File: src/rtl/ascon_pack.sv
// Shared word and block types for the Ascon datapath, plus a small helper
// that builds a 64-bit block from its two 32-bit halves.
package ascon_pack;

    typedef logic [31:0]  u32_t;
    typedef logic [63:0]  u64_t;
    typedef logic [127:0] u128_t;

    // The first word of a pair occupies the upper half of the block.
    function automatic u64_t pack_pair(input u32_t hi_word, input u32_t lo_word);
        return {hi_word, lo_word};
    endfunction

endpackage

File: src/rtl/word_packer.sv
// Collects host words in pairs and emits one assembled 64-bit block per commit.
// A lone first word flagged as last is committed on its own, zero-padded.
module word_packer
    import ascon_pack::*;
(
    input  logic clk,
    input  logic rst_n,
    input  logic i_flush,
    input  logic i_wr_en,
    input  logic [31:0] i_wr_data,
    input  logic i_wr_last,
    output logic o_commit,
    output logic [63:0] o_block
);

    logic r_half;
    u32_t r_hold;

    // Commit on a second word, or on a first word that ends the message.
    always_comb begin
        o_commit = i_wr_en && (r_half || i_wr_last);
        o_block  = r_half ? pack_pair(r_hold, i_wr_data)
                          : pack_pair(i_wr_data, 32'h0);
    end

    // Track a pending first half; flush discards it.
    always_ff @(posedge clk or negedge rst_n) begin
        if (!rst_n) begin
            r_half <= 1'b0;
            r_hold <= '0;
        end else if (i_flush) begin
            r_half <= 1'b0;
            r_hold <= '0;
        end else if (i_wr_en) begin
            if (r_half || i_wr_last) begin
                r_half <= 1'b0;
            end else begin
                r_half <= 1'b1;
                r_hold <= i_wr_data;
            end
        end
    end

endmodule

File: src/rtl/ascon_in_fifo.sv
// Input FIFO feeding one Ascon core stream (AD or PT). Host words are packed
// into 64-bit blocks and stored in a circular buffer; the head block is
// presented first-word-fall-through to the core.
module ascon_in_fifo
    import ascon_pack::*;
#(
    parameter int Depth     = 8,
    parameter int AddrWidth = $clog2(Depth)
) (
    input  logic                 clk,
    input  logic                 rst_n,
    input  logic                 wr_valid_i,
    output logic                 wr_ready_o,
    input  logic [31:0]          wr_data_i,
    input  logic                 wr_last_i,
    input  logic                 pop_i,
    input  logic                 flush_i,
    output logic [63:0]          data_o,
    output logic                 empty_o,
    output logic                 full_o,
    output logic [AddrWidth:0]   count_o,
    output logic                 err_o
);

    localparam logic [AddrWidth:0]   LP_DEPTH   = (AddrWidth + 1)'(Depth);
    localparam logic [AddrWidth-1:0] LP_PTR_ONE = AddrWidth'(1);
    localparam logic [AddrWidth:0]   LP_CNT_ONE = (AddrWidth + 1)'(1);

    logic [AddrWidth-1:0] r_rd_ptr;
    logic [AddrWidth-1:0] r_wr_ptr;
    logic [AddrWidth:0]   r_count;
    logic [AddrWidth:0]   w_count_next;
    logic                 r_err;
    u64_t                 r_mem [Depth];

    logic w_wr_en;
    logic w_pop_ok;
    logic w_pop_empty;
    logic w_commit;
    u64_t w_block;

    // Handshake qualifiers; flush overrides both write and pop.
    always_comb begin
        empty_o     = (r_count == '0);
        full_o      = (r_count == LP_DEPTH);
        wr_ready_o  = !full_o;
        w_wr_en     = wr_valid_i && wr_ready_o && !flush_i;
        w_pop_ok    = pop_i && !empty_o && !flush_i;
        w_pop_empty = pop_i && empty_o && !flush_i;
        count_o     = r_count;
        err_o       = r_err;
        data_o      = empty_o ? 64'h0 : r_mem[r_rd_ptr];
    end

    word_packer u_packer (
        .clk       (clk),
        .rst_n     (rst_n),
        .i_flush   (flush_i),
        .i_wr_en   (w_wr_en),
        .i_wr_data (wr_data_i),
        .i_wr_last (wr_last_i),
        .o_commit  (w_commit),
        .o_block   (w_block)
    );

    // Occupancy update: a commit and a pop in the same cycle cancel out.
    always_comb begin
        w_count_next = r_count;
        case ({w_commit, w_pop_ok})
            2'b10:   w_count_next = r_count + LP_CNT_ONE;
            2'b01:   w_count_next = r_count - LP_CNT_ONE;
            default: w_count_next = r_count;
        endcase
    end

    // Pointers, count and sticky underflow flag.
    always_ff @(posedge clk or negedge rst_n) begin
        if (!rst_n) begin
            r_rd_ptr <= '0;
            r_wr_ptr <= '0;
            r_count  <= '0;
            r_err    <= 1'b0;
        end else if (flush_i) begin
            r_rd_ptr <= '0;
            r_wr_ptr <= '0;
            r_count  <= '0;
            r_err    <= 1'b0;
        end else begin
            if (w_commit) begin
                r_wr_ptr <= r_wr_ptr + LP_PTR_ONE;
            end
            if (w_pop_ok) begin
                r_rd_ptr <= r_rd_ptr + LP_PTR_ONE;
            end
            if (w_pop_empty) begin
                r_err <= 1'b1;
            end
            r_count <= w_count_next;
        end
    end

    // Block storage; contents are never reset, only overwritten on commit.
    always_ff @(posedge clk) begin
        if (w_commit) begin
            r_mem[r_wr_ptr] <= w_block;
        end
    end

endmodule

File: config.mk
export PLATFORM = ihp-sg13g2
export DESIGN_NAME = ascon_in_fifo
export DESIGN_NICKNAME = d
export VERILOG_FILES = /design/src/rtl/ascon_pack.sv /design/src/rtl/word_packer.sv /design/src/rtl/ascon_in_fifo.sv
export SDC_FILE = /design/constraint.sdc
export NUM_CORES = 1
export LEC_CHECK = 0
export ABC_AREA = 1
export BUFFER_PORTS_ARGS = -buffer_cell sg13g2_buf_2
export CORE_ASPECT_RATIO = 1.25
export CORE_MARGIN = 25
export CORE_UTILIZATION = 30
export CTS_BUF_LIST = sg13g2_buf_16
export DETAILED_ROUTE_END_ITERATION = 8
export GPL_ROUTABILITY_DRIVEN = 0
export GPL_TIMING_DRIVEN = 0
export PLACE_DENSITY = 0.57
export SYNTH_ARGS = -nofsm -noshare
export SYNTH_HDL_FRONTEND = slang
export SYNTH_SLANG_ARGS = --single-unit
File: constraint.sdc
create_clock -name clk -period 1.3 [get_ports clk]
set_input_delay 0.13 -clock clk [delete_from_list [all_inputs] [get_ports clk]]
set_output_delay 0.13 -clock clk [all_outputs]
set_load 0.02 [all_outputs]
File: ihp-sg13g2_excerpts/config.mk
# Some lines of ihp-sg13g2/config.mk
# A value set with ?= is a default, which the design's own settings replace.
export DONT_USE_CELLS += \
sg13g2_lgcp_1 \
sg13g2_sighold \
sg13g2_slgcp_1 \
sg13g2_dfrbp_2
export CORE_MARGIN ?= 17.5
export PLACE_DENSITY ?= 0.65
export MIN_ROUTING_LAYER    ?= Metal2
export MAX_ROUTING_LAYER    ?= Metal5
File: ihp-sg13g2_excerpts/tech.lef
# Some lines of ihp-sg13g2/lef/sg13g2_tech.lef
LAYER Metal2
  TYPE ROUTING ;
  DIRECTION VERTICAL ;
  PITCH 0.48 ;
  WIDTH 0.20 ;
END Metal2
LAYER Metal3
  TYPE ROUTING ;
  DIRECTION HORIZONTAL ;
  PITCH 0.42 ;
  WIDTH 0.20 ;
END Metal3
LAYER Metal4
  TYPE ROUTING ;
  DIRECTION VERTICAL ;
  PITCH 0.48 ;
  WIDTH 0.20 ;
END Metal4
LAYER Metal5
  TYPE ROUTING ;
  DIRECTION HORIZONTAL ;
  PITCH 0.42 ;
  WIDTH 0.20 ;
END Metal5
# Some lines of ihp-sg13g2/lef/sg13g2_stdcell.lef
SITE CoreSite
  CLASS CORE ;
  SIZE 0.48 BY 3.78 ;
END CoreSite
File: ihp-sg13g2_excerpts/setRC.tcl
# Some lines of ihp-sg13g2/setRC.tcl
# Resistance in kohm and capacitance in pF, per um of wire. Final timing uses extracted values instead.
set_layer_rc -layer Metal2 -resistance 2.53519E-03 -capacitance 1.69121E-04
set_layer_rc -layer Metal3 -resistance 1.54329E-03 -capacitance 1.82832E-04
set_layer_rc -layer Metal4 -resistance 6.31424E-04 -capacitance 1.66454E-04
set_layer_rc -layer Metal5 -resistance 6.84051E-04 -capacitance 8.57431E-05
set_wire_rc -signal -resistance 2.07259E-03 -capacitance 1.73072E-04
set_wire_rc -clock -resistance 2.48603E-03 -capacitance 1.44812E-04
File: ihp-sg13g2_excerpts/cells.lib
/* Parts of the Liberty data used for synthesis and timing (excerpt, values as in the source). It
   holds, for a selection of cell families, the type with the most total area after synthesis of the
   first run. It also covers part of the worst setup path after layout of the first run. Delay
   tables are given for some arcs of that path, cut to the rows and columns near its slews and
   loads. Of an arc's conditions, only those that set its delay on the path are kept. Further tables
   are examples, with their first few index points only. Everything else is left out. */
/* ihp-sg13g2/lib/sg13g2_stdcell_typ_1p20V_25C.lib */
library (sg13g2_stdcell_typ_1p20V_25C) {
  delay_model : table_lookup;
  capacitive_load_unit (1,pf);
  leakage_power_unit : "1pW";
  time_unit : "1ns";
  voltage_unit : "1V";
  input_threshold_pct_fall : 50;
  input_threshold_pct_rise : 50;
  nom_temperature : 25;
  nom_voltage : 1.2;
  output_threshold_pct_fall : 50;
  output_threshold_pct_rise : 50;
  slew_lower_threshold_pct_fall : 20;
  slew_lower_threshold_pct_rise : 20;
  slew_upper_threshold_pct_fall : 80;
  slew_upper_threshold_pct_rise : 80;
  operating_conditions (sg13g2_stdcell_typ_1p20V_25C) {
    process : 1;
    temperature : 25;
    voltage : 1.2;
  }
  power_lut_template (POWER_7x7ds1) {
    variable_1 : input_transition_time;
    variable_2 : total_output_net_capacitance;
  }
  lu_table_template (TIMING_DELAY_7x7ds1) {
    variable_1 : input_net_transition;
    variable_2 : total_output_net_capacitance;
  }
  power_lut_template (passive_POWER_7x1ds1) {
    variable_1 : input_transition_time;
  }
  cell (sg13g2_a21oi_1) {
    area : 9.072;
    cell_leakage_power : 114.477;
    pin (Y) {
      direction : "output";
      function : "!((A1*A2)+B1)";
    }
    pin (A1) {
      direction : "input";
      capacitance : 0.00301392;
      rise_capacitance : 0.00298592;
      fall_capacitance : 0.00304192;
    }
    pin (A2) {
      direction : "input";
      capacitance : 0.00304949;
      rise_capacitance : 0.00309582;
      fall_capacitance : 0.00300316;
    }
    pin (B1) {
      direction : "input";
      capacitance : 0.00287829;
      rise_capacitance : 0.0029488;
      fall_capacitance : 0.00280779;
    }
  }
  cell (sg13g2_buf_8) {
    area : 23.5872;
    pin (X) {
      direction : "output";
      function : "A";
      timing () {
        related_pin : "A";
        timing_sense : positive_unate;
        timing_type : combinational;
        cell_rise (TIMING_DELAY_7x7ds1) {
          index_1 ("0.0186, 0.0966, 0.174");
          index_2 ("0.001, 0.1872, 0.312");
          values ( \
            "0.0558704, 0.128711, 0.172578", \
            "0.0936785, 0.167695, 0.211413", \
            "0.118276, 0.194256, 0.23788" \
          );
        }
      }
    }
    pin (A) {
      direction : "input";
      capacitance : 0.00856578;
      rise_capacitance : 0.00870885;
      fall_capacitance : 0.00842272;
    }
  }
  cell (sg13g2_dfrbpq_1) {
    area : 48.9888;
    cell_leakage_power : 510.516;
    pin (Q) {
      direction : "output";
      function : "IQ";
    }
    pin (CLK) {
      direction : "input";
      capacitance : 0.00276968;
      rise_capacitance : 0.00296935;
      fall_capacitance : 0.00253673;
      internal_power () {
        rise_power (passive_POWER_7x1ds1) {
          index_1 ("0.0186, 0.0966");
          values ( \
            "0.0110468, 0.0106605" \
          );
        }
      }
    }
    pin (D) {
      direction : "input";
      capacitance : 0.00141962;
      rise_capacitance : 0.00140953;
      fall_capacitance : 0.00142972;
    }
    pin (RESET_B) {
      direction : "input";
      capacitance : 0.00508666;
      rise_capacitance : 0.00509659;
      fall_capacitance : 0.00507838;
    }
    ff (IQ,IQN) {
      clear : "RESET_B'";
      clocked_on : "CLK";
      next_state : "D";
    }
  }
  cell (sg13g2_dfrbpq_2) {
    area : 50.8032;
    pin (Q) {
      direction : "output";
      function : "IQ";
      timing () {
        related_pin : "CLK";
        timing_sense : non_unate;
        timing_type : rising_edge;
        cell_rise (TIMING_DELAY_7x7ds1) {
          index_1 ("0.0186, 0.0966");
          index_2 ("0.001, 0.0468, 0.078");
          values ( \
            "0.167479, 0.239245, 0.282804", \
            "0.205028, 0.276785, 0.320311" \
          );
        }
      }
    }
    pin (CLK) {
      direction : "input";
      capacitance : 0.00277906;
      rise_capacitance : 0.00297907;
      fall_capacitance : 0.00254571;
    }
    pin (D) {
      direction : "input";
      capacitance : 0.00142328;
      rise_capacitance : 0.00141333;
      fall_capacitance : 0.00143324;
    }
    pin (RESET_B) {
      direction : "input";
      capacitance : 0.00513072;
      rise_capacitance : 0.00514108;
      fall_capacitance : 0.00512209;
    }
    ff (IQ,IQN) {
      clear : "RESET_B'";
      clocked_on : "CLK";
      next_state : "D";
    }
  }
  cell (sg13g2_inv_2) {
    area : 7.2576;
    pin (Y) {
      direction : "output";
      function : "!(A)";
      timing () {
        related_pin : "A";
        timing_sense : negative_unate;
        timing_type : combinational;
        cell_fall (TIMING_DELAY_7x7ds1) {
          index_1 ("0.0966, 0.174");
          index_2 ("0.001, 0.0468");
          values ( \
            "0.0342181, 0.117249", \
            "0.0429622, 0.15119" \
          );
        }
      }
    }
    pin (A) {
      direction : "input";
      capacitance : 0.00567488;
      rise_capacitance : 0.0057764;
      fall_capacitance : 0.00557335;
    }
  }
  cell (sg13g2_mux2_1) {
    area : 18.144;
    cell_leakage_power : 246.339;
    pin (X) {
      direction : "output";
      function : "(!S*A0)+(S*A1)";
    }
    pin (A0) {
      direction : "input";
      capacitance : 0.00278055;
      rise_capacitance : 0.00282301;
      fall_capacitance : 0.00273808;
    }
    pin (A1) {
      direction : "input";
      capacitance : 0.00288461;
      rise_capacitance : 0.0029269;
      fall_capacitance : 0.00284232;
    }
    pin (S) {
      direction : "input";
      capacitance : 0.00505031;
      rise_capacitance : 0.00509659;
      fall_capacitance : 0.00500403;
    }
  }
  cell (sg13g2_nand2_1) {
    area : 7.2576;
    cell_leakage_power : 81.2456;
    pin (Y) {
      direction : "output";
      function : "!(A*B)";
    }
    pin (A) {
      direction : "input";
      capacitance : 0.00288593;
      rise_capacitance : 0.00292764;
      fall_capacitance : 0.00284422;
    }
    pin (B) {
      direction : "input";
      capacitance : 0.00297812;
      rise_capacitance : 0.00309603;
      fall_capacitance : 0.0028602;
    }
  }
  cell (sg13g2_nand3_1) {
    area : 9.072;
    pin (Y) {
      direction : "output";
      function : "!(A*B*C)";
      timing () {
        related_pin : "A";
        timing_sense : negative_unate;
        timing_type : combinational;
        cell_rise (TIMING_DELAY_7x7ds1) {
          index_1 ("0.0186, 0.0966, 0.174");
          index_2 ("0.001, 0.0234, 0.039");
          values ( \
            "0.0256186, 0.0893872, 0.132626", \
            "0.0492942, 0.132368, 0.176997", \
            "0.0610425, 0.166523, 0.216295" \
          );
        }
      }
    }
    pin (A) {
      direction : "input";
      capacitance : 0.00287977;
      rise_capacitance : 0.00291574;
      fall_capacitance : 0.0028438;
    }
    pin (B) {
      direction : "input";
      capacitance : 0.00300949;
      rise_capacitance : 0.00311491;
      fall_capacitance : 0.00290407;
    }
    pin (C) {
      direction : "input";
      capacitance : 0.00297917;
      rise_capacitance : 0.00310025;
      fall_capacitance : 0.00285809;
    }
  }
  cell (sg13g2_nor2_2) {
    area : 10.8864;
    pin (Y) {
      direction : "output";
      function : "!(A+B)";
      timing () {
        related_pin : "A";
        timing_sense : negative_unate;
        timing_type : combinational;
        cell_rise (TIMING_DELAY_7x7ds1) {
          index_1 ("0.0186, 0.0966, 0.174");
          index_2 ("0.001, 0.0234");
          values ( \
            "0.0393946, 0.106203", \
            "0.0627281, 0.136898", \
            "0.0745904, 0.16073" \
          );
        }
      }
    }
    pin (A) {
      direction : "input";
      capacitance : 0.00580332;
      rise_capacitance : 0.0057576;
      fall_capacitance : 0.00584904;
    }
    pin (B) {
      direction : "input";
      capacitance : 0.00560432;
      rise_capacitance : 0.00575112;
      fall_capacitance : 0.00545751;
    }
  }
  cell (sg13g2_o21ai_1) {
    area : 9.072;
    cell_leakage_power : 126.64;
    pin (Y) {
      direction : "output";
      function : "!((A1+A2)*B1)";
      timing () {
        related_pin : "B1";
        timing_sense : negative_unate;
        timing_type : combinational;
        when : "(!A1 * A2)";
        cell_rise (TIMING_DELAY_7x7ds1) {
          index_1 ("0.0186, 0.0966, 0.174");
          index_2 ("0.001, 0.0234");
          values ( \
            "0.0262113, 0.103863", \
            "0.049992, 0.147256", \
            "0.0625123, 0.18345" \
          );
        }
      }
      internal_power () {
        related_pin : "B1";
        rise_power (POWER_7x7ds1) {
          index_1 ("0.0186, 0.0966");
          index_2 ("0.001, 0.0234");
          values ( \
            "0.00172614, 0.00224959", \
            "0.00156982, 0.00200902" \
          );
        }
      }
    }
    pin (A1) {
      direction : "input";
      capacitance : 0.00337155;
      rise_capacitance : 0.00346418;
      fall_capacitance : 0.00327892;
    }
    pin (A2) {
      direction : "input";
      capacitance : 0.0033406;
      rise_capacitance : 0.00352754;
      fall_capacitance : 0.00315366;
    }
    pin (B1) {
      direction : "input";
      capacitance : 0.00320963;
      rise_capacitance : 0.00329962;
      fall_capacitance : 0.00311964;
    }
  }
}
* Use of the excerpt's cells after synthesis of the first run
** Instances and area
- dfrbpq_1 :: count 556, area 27237.8 µm²
- o21ai_1 :: count 477, area 4327.3 µm²
- a21oi_1 :: count 405, area 3674.2 µm²
- nand2_1 :: count 433, area 3142.5 µm²
- mux2_1 :: count 127, area 2304.3 µm²
- buf_8 :: count 45, area 1061.4 µm²
- nand3_1 :: count 36, area 326.6 µm²
- nor2_2 :: count 7, area 76.2 µm²
- inv_2 :: count 3, area 21.8 µm²
- types not in the excerpt (18) :: count 903, area 7277.6 µm²
- total :: count 2992, area 49449.7 µm²

* Cell delays on the worst setup path of the routed design of the first run
Extracted parasitics: loads include the wires, and delays are computed at the effective capacitance, not at the whole load.
** Start of the path
- Path type :: reg-to-reg
- Launch clock arrival :: 0.3404 ns
** Arc by arc
- dfrbpq_2 :: pins CLK to Q, edge in and out rise to rise, wire delay to the input 0.0000 ns, input slew 0.0248 ns, fanout 2, load 0.0133 pF, cell delay 0.1896 ns, arrival at the output 0.5300 ns
- nor2_2 :: pins A to Y, edge in and out rise to fall, wire delay to the input 0.0002 ns, input slew 0.0404 ns, fanout 2, load 0.0082 pF, cell delay 0.0408 ns, arrival at the output 0.5710 ns
- nand3_1 :: pins A to Y, edge in and out fall to rise, wire delay to the input 0.0001 ns, input slew 0.0271 ns, fanout 1, load 0.0097 pF, cell delay 0.0539 ns, arrival at the output 0.6249 ns
- buf_8 :: pins A to X, edge in and out rise to rise, wire delay to the input 0.0001 ns, input slew 0.0612 ns, fanout 2, load 0.0409 pF, cell delay 0.0914 ns, arrival at the output 0.7164 ns
- nand2_2 :: pins B to Y, edge in and out rise to fall, wire delay to the input 0.0029 ns, input slew 0.0345 ns, fanout 2, load 0.0374 pF, cell delay 0.1185 ns, arrival at the output 0.8378 ns
- nor2_2 :: pins A to Y, edge in and out fall to rise, wire delay to the input 0.0021 ns, input slew 0.1200 ns, fanout 2, load 0.0214 pF, cell delay 0.1371 ns, arrival at the output 0.9770 ns
- inv_4 :: pins A to Y, edge in and out rise to fall, wire delay to the input 0.0004 ns, input slew 0.1109 ns, fanout 2, load 0.0205 pF, cell delay 0.0524 ns, arrival at the output 1.0298 ns
- nor2_2 :: pins A to Y, edge in and out fall to rise, wire delay to the input 0.0003 ns, input slew 0.0357 ns, fanout 2, load 0.0201 pF, cell delay 0.1027 ns, arrival at the output 1.1329 ns
- inv_2 :: pins A to Y, edge in and out rise to fall, wire delay to the input 0.0002 ns, input slew 0.1018 ns, fanout 2, load 0.0135 pF, cell delay 0.0578 ns, arrival at the output 1.1909 ns
- buf_1 :: pins A to X, edge in and out fall to fall, wire delay to the input 0.0001 ns, input slew 0.0397 ns, fanout 1, load 0.0065 pF, cell delay 0.0752 ns, arrival at the output 1.2662 ns
- buf_1 :: pins A to X, edge in and out fall to fall, wire delay to the input 0.0001 ns, input slew 0.0299 ns, fanout 1, load 0.0066 pF, cell delay 0.0712 ns, arrival at the output 1.3374 ns
- buf_1 :: pins A to X, edge in and out fall to fall, wire delay to the input 0.0001 ns, input slew 0.0298 ns, fanout 1, load 0.0036 pF, cell delay 0.0639 ns, arrival at the output 1.4015 ns
- buf_1 :: pins A to X, edge in and out fall to fall, wire delay to the input 0.0000 ns, input slew 0.0217 ns, fanout 1, load 0.0066 pF, cell delay 0.0678 ns, arrival at the output 1.4693 ns
- buf_1 :: pins A to X, edge in and out fall to fall, wire delay to the input 0.0001 ns, input slew 0.0297 ns, fanout 1, load 0.0041 pF, cell delay 0.0650 ns, arrival at the output 1.5343 ns
- buf_1 :: pins A to X, edge in and out fall to fall, wire delay to the input 0.0000 ns, input slew 0.0229 ns, fanout 1, load 0.0034 pF, cell delay 0.0606 ns, arrival at the output 1.5949 ns
- buf_1 :: pins A to X, edge in and out fall to fall, wire delay to the input 0.0000 ns, input slew 0.0210 ns, fanout 1, load 0.0062 pF, cell delay 0.0666 ns, arrival at the output 1.6615 ns
- buf_1 :: pins A to X, edge in and out fall to fall, wire delay to the input 0.0001 ns, input slew 0.0286 ns, fanout 1, load 0.0030 pF, cell delay 0.0618 ns, arrival at the output 1.7234 ns
- buf_1 :: pins A to X, edge in and out fall to fall, wire delay to the input 0.0000 ns, input slew 0.0199 ns, fanout 1, load 0.0054 pF, cell delay 0.0641 ns, arrival at the output 1.7875 ns
- buf_1 :: pins A to X, edge in and out fall to fall, wire delay to the input 0.0000 ns, input slew 0.0262 ns, fanout 1, load 0.0034 pF, cell delay 0.0619 ns, arrival at the output 1.8494 ns
- buf_1 :: pins A to X, edge in and out fall to fall, wire delay to the input 0.0000 ns, input slew 0.0210 ns, fanout 1, load 0.0079 pF, cell delay 0.0708 ns, arrival at the output 1.9202 ns
- o21ai_1 :: pins B1 to Y, edge in and out fall to rise, wire delay to the input 0.0001 ns, input slew 0.0336 ns, fanout 1, load 0.0057 pF, cell delay 0.0477 ns, arrival at the output 1.9680 ns
** End of the path
- Data arrival time :: 1.9681 ns
- Required time :: 1.5038 ns
- Slack :: -0.4643 ns

==> flow_metrics.py, run 1 <==
metrics = {
    "status": {
        "outcome": "finished, violations left",
        "failed_checks": "fanout limit, setup timing",
    },
    "floorplanning": {
        "fp.dieW_um": 413,
        "well_tap_count": 0,
        "row_count": 119,
        "die_h_um": 504,
        "full_die_area_mm2": 0.208,
        "fp.coreArea_mm2": 0.163,
        "initial_core_util_pct": 30.3,
        "ioPinCount": 110,
    },
    "worst_setup_path": {
        "critical_path_rt_ns": 1.50,
        "critPathSlowestCell": "sg13g2_dfrbpq_2",
        "cp_dominant_cell_by_count": "sg13g2_buf_1",
        "worst_setup_path_end_kind": "register",
        "worstPathMaxFanout": 2,
        "r2r_start": "count_o[2]",
        "worst_path_dominant_cell_family": "buffers and inverters",
        "timing.critical_path.from_type": "register",
        "path_class": "reg2reg",
        "timing.critical_path.arrival_ns": 1.97,
        "slowest_delay_ns": 0.19,
        "critical_path.cell_chain": "nor2_2 > nand3_1 > buf_8 > nand2_2 > nor2_2 > inv_4 > nor2_2 > inv_2 > buf_1 > buf_1 > buf_1 > buf_1 > buf_1 > buf_1 > buf_1 > buf_1 > buf_1 > buf_1 > buf_1 > o21ai_1",
        "timing.critical_path.from": "count_o[2]",
        "critPathBufInv": 14,
    },
    "finish": {
        "multi_input_combinational_cell_area_mm2": 0.0195,
        "antennaDiodeCount": 0,
        "final_util_pct": 48.0,
        "drive_gt1_share_pct": 30.2,
        "seq_area_mm2": 0.0273,
        "post-route-cell-area_mm2": 0.0782,
        "area_growth_pct": 58.1,
        "filler_cell_count": 8900,
        "nets": 4193,
        "layout.cells.non_filler": 4164,
    },
    "sta": {
        "fin_ws_ns": -0.464,
        "worst_slew_pin_tran_ns": 0.363,
        "max_fanout_violation_count": 1,
        "final-max-slew-violation-count": 0,
        "setup_viol": 615,
        "final_report_hold_violation_count": 0,
        "slew_headroom_pct": 85.5,
        "final.min_clock_period_ns": 1.76,
        "rsz0062_at_grt": "true",
        "final.setup.tns_ns": -190.58,
        "final.period_utilization_pct": 136,
        "fin_worst_skew_ns": 0.0113,
        "worst_hold_slack_ns": 0.0574,
        "max_clock_freq_mhz": 567,
    },
    "job": {
        "max-cap-violations": 0,
    },
    "route": {
        "detailroute.via_count": 25500,
        "wl_mm": 162,
        "dr.pass1.iters": 5,
        "routed_via_density": 6.12,
        "detail_route.iter0.violations": 1808,
        "wl_per_cell_um": 39.0,
        "drt.antenna.violating_nets": 0,
        "drt_drc_violations_left": 0,
    },
    "power_and_ir_drop": {
        "vdd_drop_max_mv": 25.1,
        "pwr_density_cell_mw_per_mm2": 757,
        "cellLeakagePower_nw": 6140,
        "power_mw": 59.2,
    },
    "global_routing": {
        "pin_count_of_the_biggest_net_entering_global_routing": 17,
        "track_usage_pct": 9.61,
        "grt-ovfl-total": 0,
        "vias_in_the_first_global_route": 24700,
        "number_of_antenna_violations_at_the_first_check_in_global_routing": 1,
        "wire_length_of_the_first_global_routing_pass_mm": 218,
    },
    "clocking": {
        "worst_setup_hold_path_clk_slew_ns": 0.03,
        "skew_pair_late_insertion_delay_ns": 0.34,
        "tritoncts": "built",
        "cts_max_level": 4,
        "cts_sinks": 556,
        "clockBufferDepth": 3,
        "cts_inserted_buffers": 87,
        "clock-root-buffer": "sg13g2_buf_16",
    },
    "placed_design": {
        "dpl_cell_area_mm2": 0.0565,
        "placedCellCount": 3826,
        "pre_cts_slack_ns": -1.73,
        "dp_hpwl_mm": 118,
        "buffer_ports.inserted": 108,
    },
    "synth": {
        "netlist_area_mm2": 0.0495,
        "postSynthRegisterBits": 556,
        "post_synth_inst_count": 2992,
        "seq_area_frac_synth_pct": 55.1,
        "synth_cell_type_count": 27,
        "avgSynthCellArea_um2": 16.5,
        "yosys_most_used_dff": "sg13g2_dfrbpq_1",
        "synth.yosys.warnings": 1,
    },
    "hold_path": {
        "min_from": "wr_data_i[17]",
        "worst_hold_path_type": "in2reg",
    },
}
-- sequential cells by signal, indices dropped and copies added (netlist names) --
register and count:
count_o 4, err_o 1, r_mem 512, r_rd_ptr 3
r_wr_ptr 3, u_packer.r_half 1, u_packer.r_hold 32
-- cell families (layout without fill, tap and decap cells) --
group           count (synthesis)  count (layout)  share of synthesized area, %
compound gates                995             995                          18.9
simple gates                  742             742                          11.4
buf+inv                       570            1231                          9.87
flops                         556             556                          55.1
mux                           127             127                          4.66
other cells                     1             512                        0.0147
xor+xnor                        1               1                        0.0294
-- repair_timing --
action                     in CTS  in global routing
hold buffers                   13                  1
gates resized for setup      1321                492
setup buffers                 169                120
setup endpoints to repair     628                625
hold endpoints to repair       14                  1
pin swaps                     147                133
-- layout make-up --
class | count | share of cell area (%)
multi-input combinational | 1865 | 24.9
clock inverter | 1 | 0.0139
inverter | 281 | 2.02
buffer | 249 | 7.12
clock buffer | 97 | 5.63
timing repair buffer | 603 | 20.7
sequential | 556 | 34.8
tie | 512 | 4.75
-- where the power goes --
part | switching, mW | internal [mW]
sequential | 0.619 | 25.9
combinational | 8.15 | 8.01
clock | 5.63 | 10.8
-- routing by layer --
metal,routed length [µm],track usage (%),up-vias
Metal4,13500,1.06,15
Metal1,-,-,12100
Metal2,82700,24.0,12300
Metal5,152,0,-
Metal3,66100,14.5,1018
-- worst register-to-register path: cells and delay by family, from the launching register on --
family | cells | stage delay [ns]
simple gates | 5 | 0.45
flops | 1 | 0.19
compound gates | 1 | 0.05
buf+inv | 14 | 0.93
-- final timing paths --
kind | end | slack [ns] | cells past startpoint
hold reg to reg | r_mem[2][2] | 0.28 | 2
setup / recovery | r_wr_ptr[0] | -0.46 | 20
max in group asynchronous | u_packer.r_hold[22] | -0.26 | 6
setup reg to reg | r_wr_ptr[0] | -0.46 | 20
hold / removal | u_packer.r_hold[17] | 0.06 | 3
min in group asynchronous | err_o | 0.36 | 2
-- synthesized netlist by cell type (2+ instances only) --
master	n	area share (%)
sg13g2_dfrbpq_1	556	55
sg13g2_o21ai_1	477	8.8
sg13g2_nand2_1	433	6.4
sg13g2_a21oi_1	405	7.4
sg13g2_inv_1	277	3.0
sg13g2_nor2_1	179	2.6
sg13g2_buf_1	150	2.2
sg13g2_mux2_1	127	4.7
sg13g2_nand2b_1	74	1.4
sg13g2_a21o_1	63	1.6
sg13g2_buf_2	55	1.0
sg13g2_a22oi_1	48	1.1
sg13g2_buf_8	45	2.1
sg13g2_nand3_1	36	0.66
sg13g2_buf_4	35	1.0
sg13g2_nand2_2	7	0.15
sg13g2_nor2_2	7	0.15
sg13g2_buf_16	4	0.37
sg13g2_inv_2	3	0.044
sg13g2_nor3_1	3	0.055
sg13g2_a21oi_2	2	0.059
-- layout by cell type, fill, tap and decap left out, drive strengths merged --
cell         netlist  layout
buf              289     935
dfrbpq           556     556
tiehi              1     512
o21ai            477     477
nand2            440     440
a21oi            407     407
inv              281     282
nor2             186     186
mux2             127     127
nand2b            75      75
a21o              63      63
a22oi             48      48
nand3             36      36
dlygate4sd3        0      14
nor3               3       3
nor2b              1       1
xnor2              1       1
or2                1       1
Note: power is estimated with default switching activity, not from simulation.
==> run 2, diff against run 1 <==
--- a/config.mk
+++ b/config.mk
@@ -14,6 +14,7 @@
 export DETAILED_ROUTE_END_ITERATION = 8
 export GPL_ROUTABILITY_DRIVEN = 0
 export GPL_TIMING_DRIVEN = 0
+export MAX_ROUTING_LAYER = Metal4
 export PLACE_DENSITY = 0.57
 export SYNTH_ARGS = -nofsm -noshare
 export SYNTH_HDL_FRONTEND = slang
==> constraint.sdc (replaced) <==
create_clock -name clk -period 1.9 [get_ports clk]
set_input_delay 0.19 -clock clk [delete_from_list [all_inputs] [get_ports clk]]
set_output_delay 0.19 -clock clk [all_outputs]
set_load 0.02 [all_outputs]
==> run 2 against run 1 <==
  * The flow finishes with violations (fanout limit)
  * Largest power group unchanged
  * Clock skew down 0.0053 ns
  * Critical endpoint is now r_mem[2][54]
  * Worst hold slack improved by 0.020 ns
  * Final cell count down 5.0%
  * Routed wire length is 9.4% lower
  * Global-route usage grew 2.9 points
  * Flip-flop and latch count unchanged
  * Critical path type unchanged
  * Highest routed layer is now Metal4
==> flow_metrics.py, run 2 (synthesis gave the netlist of run 1 again) <==
metrics = {
    "status": {
        "outcome": "finished, violations left",
        "failed_checks": "fanout limit",
    },
    "global_routing": {
        "grt-ovfl-total": 0,
        "pin_count_of_the_biggest_net_entering_global_routing": 17,
        "vias_in_the_first_global_route": 23500,
        "track_usage_pct": 12.5,
        "wire_length_of_the_first_global_routing_pass_mm": 204,
        "number_of_antenna_violations_at_the_first_check_in_global_routing": 0,
    },
    "clocking": {
        "clock-root-buffer": "sg13g2_buf_16",
        "cts_sinks": 556,
        "cts_max_level": 4,
        "worst_setup_hold_path_clk_slew_ns": 0.02,
        "cts_inserted_buffers": 87,
        "skew_pair_late_insertion_delay_ns": 0.34,
        "tritoncts": "built",
        "clockBufferDepth": 3,
    },
    "finish": {
        "seq_area_mm2": 0.0272,
        "largest_reg_flops": 512,
        "area_growth_pct": 28.9,
        "multi_input_combinational_cell_area_mm2": 0.0177,
        "most-common-layout-cells": "sg13g2_dfrbpq_1 (551), sg13g2_tiehi (512), sg13g2_o21ai_1 (477)",
        "largest_register": "r_mem",
        "post-route-cell-area_mm2": 0.0638,
        "layout.cells.non_filler": 3954,
        "layout.cells.most_common": "sg13g2_dfrbpq_1",
        "nets": 3983,
        "drive_gt1_share_pct": 16.6,
        "final_util_pct": 39.1,
        "antennaDiodeCount": 0,
        "filler_cell_count": 10100,
    },
    "floorplanning": {
        "row_count": 119,
        "well_tap_count": 0,
        "fp.dieW_um": 413,
        "ioPinCount": 110,
        "initial_core_util_pct": 30.3,
        "full_die_area_mm2": 0.208,
        "die_h_um": 504,
        "fp.coreArea_mm2": 0.163,
    },
    "worst_setup_path": {
        "timing.critical_path.arrival_ns": 2.01,
        "timing.critical_path.from_type": "register",
        "worstPathMaxFanout": 8,
        "path_class": "reg2reg",
        "critical_path_rt_ns": 2.12,
        "worst_setup_path_end_kind": "register",
    },
    "sta": {
        "setup_viol": 0,
        "max_fanout_violation_count": 1,
        "fin_worst_skew_ns": 0.00599,
        "final-max-slew-violation-count": 0,
        "fin_ws_ns": 0.107,
        "slew_headroom_pct": 87.1,
        "rsz0062_at_grt": "true",
        "final.period_utilization_pct": 94.4,
        "final.min_clock_period_ns": 1.79,
        "worst_slew_pin_tran_ns": 0.323,
        "max_clock_freq_mhz": 558,
        "final.setup.tns_ns": 0,
        "final_report_hold_violation_count": 0,
    },
    "power_and_ir_drop": {
        "intPower_mw": 28.9,
        "power.share.combinational_pct": 22.9,
        "power.clock.fraction_pct": 29.5,
        "cellLeakagePower_nw": 6630,
        "pwr_density_cell_mw_per_mm2": 597,
        "seq_power_share_pct": 47.6,
        "vdd_drop_max_mv": 15.8,
        "swShare_pct": 24.0,
        "total_switching_power_mw": 9.14,
    },
    "route": {
        "drt_drc_violations_left": 0,
        "detail_route.iter0.violations": 1754,
        "dr.pass1.iters": 5,
        "metal4RoutedLength_mm": 9.96,
        "length_of_routed_metal3_wiring_mm": 62.4,
        "wl_mm": 147,
        "wl_per_cell_um": 37.2,
        "drt.antenna.violating_nets": 0,
        "routed_via_density": 6.03,
        "detailroute.via_count": 23800,
        "route.layer.metal2.wl_mm": 74.7,
    },
    "placed_design": {
        "dpl_cell_area_mm2": 0.0557,
        "placedCellCount": 3826,
        "pre_cts_slack_ns": -1.17,
        "dp_hpwl_mm": 117,
        "buffer_ports.inserted": 108,
    },
    "hold_path": {
        "worst_hold_path_type": "in2reg",
    },
    "job": {
        "max-cap-violations": 0,
    },
}
run 2: changes by cell type in the layout (fill, tap and decap cells not counted), moves of 77 or more:
cell / previous run / this run
sg13g2_buf_16: 400 / 129
sg13g2_a21oi_1: 145 / 337
sg13g2_a21oi_2: 262 / 70
sg13g2_nand2_1: 323 / 431
sg13g2_nand2_2: 117 / 9
sg13g2_nor2_1: 87 / 175
sg13g2_nor2_2: 99 / 11
sg13g2_buf_2: 99 / 182
sg13g2_buf_8: 204 / 127
run 2: power groups by stage:
stage	clock network, mW	registers, mW	logic (mW)
after floorplan	0	18.2	3.51
after global placement	0	18.2	6.22
after detailed placement	0	18.2	6.62
after CTS	11.2	18.1	8.01
after global routing	11.7	18.2	9.48
final	11.2	18.1	8.71
run 2: worst paths after layout:
check                           startpoint                  end  slack [ns]  cells after the start
max in group asynchronous            rst_n  u_packer.r_hold[26]        0.48                      5
worst max register to register  count_o[0]         r_mem[2][54]        0.11                     15
worst min register to register       err_o                err_o        0.28                      2
min in group asynchronous            rst_n                err_o        0.12                      1
worst min-delay path                 pop_i                err_o        0.08                      3
worst max-delay path            count_o[0]         r_mem[2][54]        0.11                     15
run 2: per-layer routing:
metal	track usage [%]	part of all wire (%)	vias up
Metal5	-	0	-
Metal3	13.8	42	871
Metal1	-	-	11700
Metal4	0.946	6.8	0
Metal2	22.3	51	11300
run 2: worst max-delay path, stage by stage, from the launching register on:
cell             delay, ns
sg13g2_dfrbpq_2       0.19
sg13g2_buf_8          0.08
sg13g2_nor2_2         0.06
sg13g2_nand3_1        0.15
sg13g2_buf_8          0.13
sg13g2_nand2_2        0.07
sg13g2_nor2_2         0.06
sg13g2_inv_4          0.03
sg13g2_nor2_2         0.05
sg13g2_buf_1          0.08
sg13g2_nand2_2        0.04
sg13g2_buf_8          0.08
sg13g2_buf_8          0.07
sg13g2_buf_4          0.10
sg13g2_buf_1          0.26
sg13g2_mux2_1         0.23
run 2: timing repair:
item,in CTS,in global routing
endpoints found under the setup margin,557,390
endpoints found under the hold margin,1,0
hold buffers,1,0
setup buffers,17,17
gates resized for setup,373,203
pin swaps,25,46
run 2: area by class of cell:
class / count / area share (%)
Sequential cell: 556 / 42.7
Multi-Input combinational cell: 1865 / 27.8
Timing Repair Buffer: 357 / 7.77
Clock buffer: 97 / 6.90
Buffer: 285 / 6.47
Tie cell: 512 / 5.83
Inverter: 281 / 2.47
Clock inverter: 1 / 0.0171
run 2: per-stage QoR:
step	hold slack, ns	power, mW
after detailed placement	0.278	24.9
after global placement	0.271	24.4
after CTS	0.0190	37.4
final	0.0776	38.1
after global routing	0.0144	39.4
after floorplan	0.265	21.7
==> run 3, diff against run 2 <==
--- a/config.mk
+++ b/config.mk
@@ -16,6 +16,7 @@
 export GPL_TIMING_DRIVEN = 0
 export MAX_ROUTING_LAYER = Metal4
 export PLACE_DENSITY = 0.57
+export REMOVE_ABC_BUFFERS = 1
 export SYNTH_ARGS = -nofsm -noshare
 export SYNTH_HDL_FRONTEND = slang
 export SYNTH_SLANG_ARGS = --single-unit
==> run 3 against run 2 <==
  * The flow finishes with violations (fanout limit, setup timing)
  * Worst setup slack worse by 0.14 ns
  * Die area stayed put
  * Worst hold slack worse by 0.0088 ns
  * Global-route usage is 2.1 points lower
  * Clock power hardly changed
  * Final cell count is 3.8% lower
  * Routed wire length is 16% lower
  * First-iteration DRC count is 21% lower
  * Sequential power hardly changed
  * Sequential share of layout area is 1.2 points higher
  * Critical endpoint is now data_o[63]
  * Highest routed layer unchanged
==> flow_metrics.py, run 3 (synthesis gave the netlist of run 1 again) <==
metrics = {
    "worst_setup_path": {
        "timing.critical_path.arrival_ns": 1.75,
        "worst_setup_path_end_kind": "output port",
        "path_class": "reg2out",
        "worstPathMaxFanout": 8,
        "critical_path_rt_ns": 1.71,
        "timing.critical_path.from_type": "register",
        "r2r_start": "u_packer.r_half",
        "timing.critical_path.from": "r_rd_ptr[0]",
    },
    "global_routing": {
        "number_of_antenna_violations_at_the_first_check_in_global_routing": 1,
        "track_usage_pct": 10.4,
        "grt-ovfl-total": 0,
        "wire_length_of_the_first_global_routing_pass_mm": 176,
        "vias_in_the_first_global_route": 22200,
        "pin_count_of_the_biggest_net_entering_global_routing": 17,
    },
    "sta": {
        "setup_viol": 10,
        "fin_ws_ns": -0.0353,
        "slew_headroom_pct": 81.5,
        "final.min_clock_period_ns": 1.94,
        "final.setup.tns_ns": -0.146,
        "max_clock_freq_mhz": 517,
        "max_fanout_violation_count": 1,
        "final_report_hold_violation_count": 0,
        "final-max-slew-violation-count": 0,
        "final.period_utilization_pct": 102,
        "rsz0062_at_grt": "true",
        "worst_slew_pin_tran_ns": 0.464,
        "fin_worst_skew_ns": 0.00733,
    },
    "route": {
        "dr.pass1.iters": 5,
        "metal4RoutedLength_mm": 4.71,
        "wl_per_cell_um": 32.5,
        "length_of_routed_metal3_wiring_mm": 54.4,
        "drt_drc_violations_left": 0,
        "detail_route.iter0.violations": 1391,
        "drt.antenna.violating_nets": 0,
        "wl_mm": 124,
        "routed_via_density": 5.90,
        "route.layer.metal2.wl_mm": 64.5,
        "detailroute.via_count": 22400,
    },
    "clocking": {
        "skew_pair_late_insertion_delay_ns": 0.33,
        "cts_sinks": 556,
        "cts_inserted_buffers": 87,
        "tritoncts": "built",
        "cts_max_level": 4,
        "clockBufferDepth": 3,
        "clock-root-buffer": "sg13g2_buf_16",
        "worst_setup_hold_path_clk_slew_ns": 0.03,
    },
    "power_and_ir_drop": {
        "vdd_drop_max_mv": 13.4,
        "pwr_density_cell_mw_per_mm2": 615,
        "cellLeakagePower_nw": 6740,
        "power_mw": 38.1,
    },
    "floorplanning": {
        "fp.coreArea_mm2": 0.163,
        "initial_core_util_pct": 30.3,
        "row_count": 119,
        "fp.dieW_um": 413,
        "full_die_area_mm2": 0.208,
        "ioPinCount": 110,
        "die_h_um": 504,
        "well_tap_count": 0,
    },
    "hold_path": {
        "min_from": "wr_data_i[24]",
        "worst_hold_path_type": "in2reg",
    },
    "finish": {
        "largest_register": "r_mem",
        "layout.cells.non_filler": 3803,
        "most-common-layout-cells": "sg13g2_dfrbpq_1 (552), sg13g2_tiehi (512), sg13g2_o21ai_1 (477)",
        "largest_reg_flops": 512,
        "drive_gt1_share_pct": 14.8,
        "nets": 3832,
        "antennaDiodeCount": 0,
        "filler_cell_count": 10100,
        "area_growth_pct": 25.3,
        "layout.cells.most_common": "sg13g2_dfrbpq_1",
    },
    "placed_design": {
        "placedCellCount": 3660,
        "dp_hpwl_mm": 90.0,
        "buffer_ports.inserted": 109,
    },
    "status": {
        "failed_checks": "fanout limit, setup timing",
        "outcome": "finished, violations left",
    },
    "job": {
        "max-cap-violations": 0,
    },
}
==> run 3: routing by layer <==
layer | vias to the layer above | part of all wire [%] | global-route usage (%)
Metal5 | - | 0 | -
Metal4 | 0 | 3.8 | 0.125
Metal3 | 542 | 44 | 12.0
Metal2 | 10500 | 52 | 18.6
Metal1 | 11400 | - | -
==> run 3: timing repair <==
action,in CTS,in global routing
setup buffers,37,14
gates resized for setup,479,138
pin swaps,74,50
hold endpoints to repair,3,2
endpoints found under the setup margin,617,349
hold buffers,1,2
==> run 3: critical path: stages (launching register included) <==
cell	delay, ns
sg13g2_dfrbpq_2	0.25
sg13g2_buf_8	0.12
sg13g2_inv_8	0.04
sg13g2_buf_16	0.07
sg13g2_buf_16	0.07
sg13g2_nor2_2	0.06
sg13g2_buf_8	0.10
sg13g2_buf_16	0.07
sg13g2_buf_16	0.07
sg13g2_inv_16	0.03
sg13g2_buf_16	0.08
sg13g2_buf_2	0.08
sg13g2_a21oi_2	0.05
sg13g2_a22oi_1	0.08
sg13g2_a21oi_2	0.12
sg13g2_buf_8	0.11
==> run 3: report_power, final <==
| group | switching, mW | internal, mW | total (mW) |
|---|---|---|---|
| Combinational | 4.81 | 3.96 | 8.77 |
| Clock | 3.74 | 7.41 | 11.2 |
| Sequential | 0.412 | 17.7 | 18.2 |
| Total | 8.96 | 29.1 | 38.1 |
==> run 3: final timing paths <==
kind | endpoint | slack, ns | depth (start not counted)
setup reg to reg | r_mem[2][17] | 0.11 | 14
hold / removal | u_packer.r_hold[24] | 0.07 | 3
max in group asynchronous | u_packer.r_hold[26] | 0.82 | 3
min in group asynchronous | u_packer.r_hold[7] | 0.12 | 1
setup / recovery | data_o[63] | -0.04 | 15
hold reg to reg | r_mem[4][18] | 0.28 | 2
==> run 3: layout make-up <==
type | count | area, µm² | area share, %
sequential | 556 | 27200 | 44.0
multi-input combinational | 1865 | 17800 | 28.8
clock buffer | 97 | 4400 | 7.10
inverter | 281 | 1620 | 2.61
clock inverter | 1 | 10.9 | 0.0176
tie | 512 | 3720 | 6.00
timing repair buffer | 491 | 7160 | 11.6
==> run 3: metrics by stage <==
stage                     util, %  cell area, µm²  hold slack [ns]  setup slack, ns
after global placement       31.2           50800            0.271           -13.83
after detailed placement     32.7           53300            0.280            -2.41
after global routing         38.0           62000          0.00374           -0.220
after CTS                    37.5           61100          0.00161           -0.201
after floorplan                 -           49800            0.246            -5.67
final                        38.0           62000           0.0688          -0.0353
